File: src/rtl/pixel_stream_feeder.sv
// pixel_stream_feeder: reads a stored frame out of a word-addressed RAM with a
// registered output and replays it as a valid-qualified packed pixel stream.
// Each frame is preceded by a one-cycle kernel reset pulse. The frame is paced
// by a start/pause handshake, and downstream has no backpressure.
module pixel_stream_feeder #(
  parameter int DataWidth = 16,
  parameter int Row       = 4,
  parameter int Col       = 4,
  parameter int Pwr       = 2,
  parameter int AddrWidth = 16
) (
  input  logic                       i_clk,
  input  logic                       i_rst,
  input  logic                       i_start,
  input  logic [AddrWidth-1:0]       i_base_addr,
  input  logic                       i_pause,
  output logic                       o_rd_en,
  output logic [AddrWidth-1:0]       o_rd_addr,
  input  logic [DataWidth*Pwr-1:0]   i_rd_data,
  output logic [DataWidth*Pwr-1:0]   o_pixel_data,
  output logic                       o_pixel_data_valid,
  output logic                       o_kernel_reset,
  output logic                       o_busy,
  output logic                       o_done
);

  localparam int NW    = (Row * Col) / Pwr;
  localparam int CntW  = (NW > 1) ? $clog2(NW) : 1;
  localparam int BeatW = DataWidth * Pwr;

  typedef enum logic [2:0] {
    S_IDLE,
    S_KRST,
    S_STREAM,
    S_DRAIN,
    S_DONE
  } state_t;

  state_t                 state_q, state_d;
  logic [CntW-1:0]        cnt_q, cnt_d;
  logic [AddrWidth-1:0]   base_q, base_d;
  logic                   rd_en;

  logic                   vld_p0_q, vld_p0_d;
  logic                   vld_p1_q, vld_p1_d;
  logic [BeatW-1:0]       pix_p1_q, pix_p1_d;

  // Frame sequencing: next state, word counter and read strobe.
  always_comb begin
    state_d = state_q;
    cnt_d   = cnt_q;
    base_d  = base_q;
    rd_en   = 1'b0;
    case (state_q)
      S_IDLE: begin
        if (i_start) begin
          base_d  = i_base_addr;
          cnt_d   = '0;
          state_d = S_KRST;
        end
      end
      S_KRST: begin
        state_d = S_STREAM;
      end
      S_STREAM: begin
        // A paused cycle issues nothing and holds the word counter.
        if (!i_pause) begin
          rd_en = 1'b1;
          if (cnt_q == CntW'(NW - 1)) begin
            cnt_d   = '0;
            state_d = S_DRAIN;
          end else begin
            cnt_d = cnt_q + CntW'(1);
          end
        end
      end
      S_DRAIN: begin
        // The last read has left stage 0 once vld_p0 drops; the beat it
        // produces is on the output this cycle.
        if (!vld_p0_q) begin
          state_d = S_DONE;
        end
      end
      S_DONE: begin
        state_d = S_IDLE;
      end
      default: begin
        state_d = S_IDLE;
      end
    endcase
  end

  // Control registers for the frame sequencer.
  always_ff @(posedge i_clk) begin
    if (i_rst) begin
      state_q <= S_IDLE;
      cnt_q   <= '0;
      base_q  <= '0;
    end else begin
      state_q <= state_d;
      cnt_q   <= cnt_d;
      base_q  <= base_d;
    end
  end

  // Read-return pipeline: stage 0 marks the cycle the RAM word arrives,
  // stage 1 is the registered beat; the beat holds its value between valids.
  always_comb begin
    vld_p0_d = rd_en;
    vld_p1_d = vld_p0_q;
    pix_p1_d = vld_p0_q ? i_rd_data : pix_p1_q;
  end

  // Pipeline registers; cleared on reset so no stale beat follows it.
  always_ff @(posedge i_clk) begin
    if (i_rst) begin
      vld_p0_q <= 1'b0;
      vld_p1_q <= 1'b0;
      pix_p1_q <= '0;
    end else begin
      // stage 0 -> stage 1
      vld_p0_q <= vld_p0_d;
      vld_p1_q <= vld_p1_d;
      pix_p1_q <= pix_p1_d;
    end
  end

  assign o_rd_en            = rd_en;
  assign o_rd_addr          = rd_en ? (base_q + AddrWidth'(cnt_q)) : '0;
  assign o_pixel_data       = pix_p1_q;
  assign o_pixel_data_valid = vld_p1_q;
  assign o_kernel_reset     = (state_q == S_KRST);
  assign o_busy             = (state_q != S_IDLE);
  assign o_done             = (state_q == S_DONE);

endmodule
File: config.mk
export PLATFORM = asap7
export DESIGN_NAME = pixel_stream_feeder
export DESIGN_NICKNAME = d
export VERILOG_FILES = /design/src/rtl/pixel_stream_feeder.sv
export SDC_FILE = /design/constraint.sdc
export NUM_CORES = 1
export LEC_CHECK = 0
export BUFFER_PORTS_ARGS = -buffer_cell BUFx2_ASAP7_75t_R
export CORE_ASPECT_RATIO = 0.75
export CORE_MARGIN = 1.2
export CORE_UTILIZATION = 52
export CORNER = BC
export CTS_CLUSTER_DIAMETER = 25
export DETAILED_ROUTE_END_ITERATION = 8
export HOLD_SLACK_MARGIN = 12.0
export PLACE_DENSITY_LB_ADDON = 0.1
export SLEW_MARGIN = 20
export SYNTH_ARGS = -nofsm -noshare
export SYNTH_HDL_FRONTEND = slang
export SYNTH_SLANG_ARGS = --single-unit
File: constraint.sdc
# times in ps, capacitances in fF
create_clock -name i_clk -period 201 [get_ports i_clk]
set_input_delay 10.05 -clock i_clk [delete_from_list [all_inputs] [get_ports i_clk]]
set_output_delay 10.05 -clock i_clk [all_outputs]
set_load 1 [all_outputs]
==> run_results.csv, run 1 <==
group,metric,value,unit
timing,fin_setup_tns,-430,ps
timing,maximum_operating_frequency,4.18,GHz
placed_design,preCtsSetupSlack,3.84,ps
finish,diodes,0,
power,irDropWorstVdd,0.00834,V
finish,fin_nets,591,
critical_path,crit_arrival,229,ps
timing,skew,3.78,ps
floorplan,die_area,125,µm²
yosys,synth_top_cell_area_share,40.9,%
floorplan,count_of_standard_cell_rows,27,
route,post-route-drc-count,0,
yosys,combinational_family_with_the_most_area_after_synthesis,"simple AND/OR/NAND/NOR gates",
worst_hold_path,worst_hold_path.endpoint,"o_pixel_data[13]",
grt,grt_m4_usage,4.30,%
critical_path,crit_path_start_kind,"register",
timing,rsz0062_at_grt,"true",
placed_design,place_hpwl,689,µm
grt,grt_start_max_net_pins,38,
clocking,clock_sink_count,56,
placed_design,port-buffer-count,104,
clocking,clkLatencyLatePin,43,ps
clocking,tritoncts,"done",
yosys,syn_area,39.9,µm²
yosys,post_synthesis_adder_cell_area_fraction,0.840,%
critical_path,timing.reg2reg.setup_slack,2,ps
power,p_leak,42.0,nW
timing,worst-slew-pin-transition,70.7,ps
grt,grt_pass1_vias,3603,
critical_path,worst-path-max-fanout,3,
route,detail_route.vias_per_cell,6.38,
route,detailedRoute.firstPassIterationCount,4,
finish,flow.area_growth_from_synthesis,47.9,%
yosys,area_fraction_in_and_or_nand_and_nor_cells_after_synthesis,23.0,%
worst_hold_path,whs_path_depth,4,
yosys,ys_ff_latch,56,
yosys,synth_cells,314,
worst_hold_path,min-delay-path-class,"input port to register",
yosys,synthDistinctLibCells,31,
yosys,synth_top_cells_by_area,"DFFHQNx1_ASAP7_75t_R 41%, OA211x2_ASAP7_75t_R 15%, OR2x2_ASAP7_75t_R 7.0%",
timing,fin_crit_sh,119,%
power,power.density,16300,mW/mm²
timing,time_the_worst_path_needs_with_i_o_delays_and_setup,239,ps
critical_path,worstReg2RegEnd,"cnt_q[2]",
route,overall_routed_net_length,1050,µm
grt,globalRoutem2Util,22.8,%
critical_path,timing.critical_path.to_type,"primary output",
placed_design,gp_congestion,0.584,
timing,setup_viol_count_final,14,
grt,grt-busiest-layer,"M2",
timing,final_hold_viol_count,0,
floorplan,die_height,9.99,µm
grt,grt_overflow,0,
yosys,synth_compound_gate_area_share,21.7,%
clocking,cts-buffers-inserted,5,
yosys,synth_top_flop_cell,"DFFHQNx1_ASAP7_75t_R",
timing,timing_max_transition_violations_final,0,
clocking,cts_root_buffer,"BUFx2_ASAP7_75t_R",
yosys,yosysSeqAreaShare,40.9,%
clocking,cts_max_level,2,
status,failed_checks,"negative setup slack",
clocking,clk_path_buf_depth,2,
timing,layout_setup_ws,-38.0,ps
status,status,"finished, violations left",
finish,drive_gt1_share,67.7,%
yosys,synthXorXnorAreaFrac,2.81,%
route,vias,3779,
yosys,mappedNetlistNets,367,
critical_path,criticalPathCategory,"register to primary output",
critical_path,worst-endpoint-required,191,ps
floorplan,die_w,12.5,µm
route,wl_per_cell,1.77,µm
yosys,syn_area_per_cell,0.127,µm²
route,detail_route.iter0.violations,158,
grt,groute.layer.m3.usage,18.5,%
yosys,synth_area_leader_cell,"DFFHQNx1_ASAP7_75t_R",
grt,grt_first_pass_wirelength,1620,µm
critical_path,timing.reg2reg.worst_path_depth,8,
floorplan,initial_utilization,54.5,%
run,drv_cap,0,
clocking,post_cts_clock_slew_at_the_launch_and_capture_registers_of_the_worst_setup_and_hold_paths,37,ps
floorplan,pin_count,105,
critical_path,crit-reg2reg-launch,"cnt_q[1]",
grt,groute.usage.overall,9.96,%
floorplan,floorplan.core_area,73.2,µm²
timing,relative_slew_slack,77.9,%
route,ant_nets,0,
yosys,ys_top_cells_by_count,"56 x DFFHQNx1_ASAP7_75t_R, 53 x OA211x2_ASAP7_75t_R, 50 x INVx1_ASAP7_75t_R, 32 x OR2x2_ASAP7_75t_R",
worst_hold_path,worstHoldStart,"i_rd_data[13]",
yosys,yosys_warnings,1,
yosys,synth_async_sr_flop_share,0,%
yosys,synth.most_common_cell,"DFFHQNx1_ASAP7_75t_R",
timing,hold-worst-slack,13.4,ps
-- critical path: stages (launching register included) --
cell and delay (ps):
DFFHQNx1_ASAP7_75t_R 48, INVx2_ASAP7_75t_R 13, FAx1_ASAP7_75t_R 20, MAJx2_ASAP7_75t_R 28
OR4x1_ASAP7_75t_R 26, XOR2x2_ASAP7_75t_R 25, AND2x2_ASAP7_75t_R 14, BUFx3_ASAP7_75t_R 12
-- timing repair --
action	CTS	global route
hold endpoints to repair	51	9
gates cloned	1	0
setup buffers	10	1
pin swaps	21	8
resized for setup	20	1
endpoints found under the setup margin	14	14
hold buffers	88	9
-- cell usage in the layout, fill, tap and decap left out, drive strengths merged --
cell type,count
BUF,246
DFFHQN,56
OA211,53
INV,50
OR2,32
NAND2,15
AND3,12
AND2,10
OR4,10
AO21,9
OR3,9
NOR2,7
OAI21,6
XOR2,5
OA21,4
OR5,2
AOI21,2
AND5,2
XNOR2,2
MAJ,1
OA222,1
NOR3,1
AND4,1
AOI211,1
FA,1
-- routing by layer --
layer	part of all wire (%)	wire (µm)
M2	35	364
M3	45	475
M4	15	160
M5	4.6	48
M6	0	0
M7	0	0
-- metrics by stage --
stage | cells | util [%] | area [µm²] | power [W]
floorplan | 314 | - | 39.9 | 0.000595
global placement | 476 | 67.5 | 49.5 | 0.000652
detailed placement | 476 | 67.5 | 49.5 | 0.000654
CTS | 582 | 79.4 | 58.2 | 0.000957
global route | 592 | 80.6 | 59.0 | 0.000984
finish | 592 | 80.6 | 59.0 | 0.000964
-- power by group --
| group | switching [W] | internal, W | total [W] |
|---|---|---|---|
| combinational | 0.0000961 | 0.000136 | 0.000232 |
| clock | 0.000133 | 0.000135 | 0.000268 |
| sequential | 0.0000134 | 0.000451 | 0.000464 |
-- area by class of cell --
| class | instances | area [µm²] |
|---|---|---|
| multi-input cells | 186 | 19.6 |
| repair buffers | 239 | 18.3 |
| flip-flops and latches | 56 | 16.3 |
| fillers | 364 | 14.2 |
| inverters | 50 | 2.23 |
| well taps | 54 | 1.57 |
| clock buffers | 7 | 1.04 |
-- registers in the layout, summed over array words and instances, names as in the netlist --
register,count
vld_p0_q,1
o_pixel_data,32
cnt_q,3
state_q,3
base_q,16
o_pixel_data_valid,1
-- how the worst max path moves through the flow --
stage                     depth (start not counted)             to      from  slack (ps)
after global routing                              7  o_rd_addr[14]  cnt_q[1]         -44
after floorplan                                   6  o_rd_addr[14]  cnt_q[1]          17
final                                             7  o_rd_addr[14]  cnt_q[1]         -38
after detailed placement                          7  o_rd_addr[14]  cnt_q[1]           4
after global placement                            7  o_rd_addr[14]  cnt_q[1]           7
after CTS                                         7  o_rd_addr[14]  cnt_q[1]         -34
-- cell families after synthesis --
logic type | Yosys count
adder cells (fa/ha/maj) | 2
buffers and inverters | 73
AO/OA/AOI/OAI | 76
flip-flops | 56
AND/OR/NAND/NOR | 100
XOR/XNOR | 7
Power figures use the tool's default switching activity.
==> inputs of run 2 (changes only) <==
--- a/config.mk
+++ b/config.mk
@@ -7,7 +7,7 @@
 export LEC_CHECK = 0
 export BUFFER_PORTS_ARGS = -buffer_cell BUFx2_ASAP7_75t_R
 export CORE_ASPECT_RATIO = 0.75
-export CORE_MARGIN = 1.2
+export CORE_MARGIN = 1
 export CORE_UTILIZATION = 52
 export CORNER = BC
 export CTS_CLUSTER_DIAMETER = 25
==> run 2 against run 1 <==
- the run still ends with negative setup slack unresolved
- register-to-register slack barely moved
- non-clock buffer count rose by 1
- count of clock-buffer cells in the layout fell by 2
- maximum frequency fell by 0.32%
- via count fell by 0.95%
- combinational power fell by 2%
- critical endpoint unchanged
- largest cell class unchanged
- largest power group unchanged
==> run_results.csv, run 2 (synthesized netlist as in run 1, its figures left out) <==
group,metric,value,unit
floorplan,die_w,12.1,µm
critical_path,worst-path-max-fanout,3,
finish,seqCellArea,16.3,µm²
clocking,cts_root_buffer,"BUFx2_ASAP7_75t_R",
clocking,post_cts_clock_slew_at_the_launch_and_capture_registers_of_the_worst_setup_and_hold_paths,36,ps
power,netSwitchingFraction,27.6,%
floorplan,floorplan.core_area,73.2,µm²
timing,relative_slew_slack,76.9,%
timing,timing_max_transition_violations_final,0,
finish,multi_input_area,19.4,µm²
route,ant_nets,0,
finish,flow.area_growth_from_synthesis,46.5,%
critical_path,critical-path-top-delay-family,"simple AND/OR/NAND/NOR gates",
clocking,clock_sink_count,56,
timing,final_hold_viol_count,0,
finish,stdcell_count,592,
critical_path,critical-path-slowest-cell,"DFFHQNx1_ASAP7_75t_R",
placed_design,port-buffer-count,104,
timing,worst-slew-pin-transition,73.8,ps
power,power.switching,0.000238,W
timing,maximum_operating_frequency,4.17,GHz
grt,grt_first_pass_wirelength,1570,µm
critical_path,worst-endpoint-required,191,ps
power,p_int,0.000625,W
clocking,cts-buffers-inserted,5,
critical_path,timing.critical_path.to_type,"primary output",
grt,grt_pass1_vias,3566,
timing,setup_viol_count_final,14,
critical_path,criticalPathCategory,"register to primary output",
clocking,clkLatencyLatePin,42,ps
finish,fin_nets,591,
run,drv_cap,0,
finish,nFillCells,356,
grt,groute.usage.overall,10.3,%
timing,layout_setup_ws,-38.8,ps
route,detail_route.iter0.violations,85,
critical_path,crit_arrival,230,ps
finish,diodes,0,
power,pwr-share-seq,53.8,%
critical_path,timing.critical_path.cells,"NOR2x1, FAx1, MAJx2, OR4x1, XOR2x2, AND2x2, BUFx3",
worst_hold_path,min-delay-path-class,"input port to register",
placed_design,gp_congestion,0.582,
critical_path,crit_buf_inv,1,
placed_design,dpl.cell_count,478,
grt,grt_overflow,0,
power,combinationalPowerShare,26.3,%
finish,largest_reg_flops,32,
finish,most_common_library_cell_in_the_layout_ignoring_fill_and_taps,"BUFx2_ASAP7_75t_R",
floorplan,initial_utilization,54.5,%
power,clock_power_share,19.9,%
clocking,clk_path_buf_depth,2,
grt,grt_start_max_net_pins,38,
timing,rsz0062_at_grt,"true",
power,power.density,14800,mW/mm²
status,status,"finished, violations left",
critical_path,critical_path.max_stage_delay,48,ps
clocking,cts_max_level,2,
route,vias,3743,
critical_path,crit_path_start_kind,"register",
power,p_leak,41.4,nW
route,wl_per_cell,1.67,µm
timing,fin_crit_sh,119,%
route,post-route-drc-count,0,
floorplan,count_of_standard_cell_rows,27,
status,failed_checks,"negative setup slack",
route,detailedRoute.firstPassIterationCount,4,
clocking,tritoncts,"done",
floorplan,pin_count,105,
finish,most_used_cells_in_the_layout_excluding_fill_and_tap_cells,"195 x BUFx2_ASAP7_75t_R, 56 x DFFHQNx1_ASAP7_75t_R, 53 x OA211x2_ASAP7_75t_R, 48 x INVx1_ASAP7_75t_R, 47 x BUFx3_ASAP7_75t_R",
placed_design,place_hpwl,656,µm
timing,skew,3.75,ps
power,irDropWorstVdd,0.00583,V
route,overall_routed_net_length,987,µm
finish,drive_gt1_share,67.3,%
floorplan,die_area,116,µm²
route,detail_route.vias_per_cell,6.32,
timing,time_the_worst_path_needs_with_i_o_delays_and_setup,240,ps
placed_design,preCtsSetupSlack,4.65,ps
floorplan,die_height,9.59,µm
## run 2: cell types whose count changed in the layout (fill, tap and decap cells not counted), sizes merged
cell  before  now
INV       50   52
BUF      246  245
OR3        9    8
## run 2: area by class of cell
type	instances	area share [%]
repair buffers	240	31.5
inverters	50	3.79
multi-input cells	185	33.3
clock buffers	5	0.623
well taps	54	2.69
flip-flops and latches	56	27.9
clock inverters	2	0.249
## run 2: power by group through the flow
stage / combinational, W / clock (W) / sequential (W)
final: 0.000227 / 0.000172 / 0.000465
after global routing: 0.000236 / 0.000185 / 0.000466
after CTS: 0.000219 / 0.000176 / 0.000465
after detailed placement: 0.000173 / 0 / 0.000481
after global placement: 0.000172 / 0 / 0.000480
after floorplan: 0.000112 / 0 / 0.000483
## run 2: repair_timing
action	in CTS	in global routing
gates cloned	1	0
setup endpoints to repair	14	15
hold endpoints to repair	53	13
pin swaps	13	10
setup buffers	4	2
resized for setup	18	1
hold buffers	87	13
## run 2: stage by stage
| step | setup TNS, ps | util [%] | cell area [µm²] | hold WS, ps | total power, W |
|---|---|---|---|---|---|
| after floorplan | 0 | - | 39.9 | 4.78 | 0.000595 |
| after global placement | 0 | 67.8 | 49.6 | 20.6 | 0.000652 |
| after detailed placement | 0 | 67.8 | 49.6 | 20.9 | 0.000653 |
| after CTS | -445 | 78.3 | 57.3 | 12.6 | 0.000860 |
| after global routing | -557 | 79.9 | 58.5 | 11.4 | 0.000887 |
| final | -445 | 79.9 | 58.5 | 13.7 | 0.000863 |
## run 2: metal layers
metal	wire, µm	track usage (%)
M7	0	0
M6	0	0
M5	55	3.65
M4	107	3.51
M3	441	18.9
M2	383	24.4
## run 2: final timing paths
kind	start	slack [ps]	cells after the start	endpoint
worst max-delay path	base_q[0]	-39	7	o_rd_addr[14]
worst min-delay path	i_rd_data[12]	14	4	o_pixel_data[12]
worst max register to register	cnt_q[1]	0.6	9	state_q[0]
worst min register to register	state_q[2]	52	2	state_q[1]
## run 2: worst reg2reg max path, stage delays in order (launching register included)
cell and delay, ps:
DFFHQNx1_ASAP7_75t_R 48, BUFx3_ASAP7_75t_R 18, BUFx3_ASAP7_75t_R 12, BUFx3_ASAP7_75t_R 13, BUFx3_ASAP7_75t_R 13, OR4x1_ASAP7_75t_R 23, OA21x2_ASAP7_75t_R 13, OR4x1_ASAP7_75t_R 30
AOI21x1_ASAP7_75t_R 9, BUFx2_ASAP7_75t_R 14
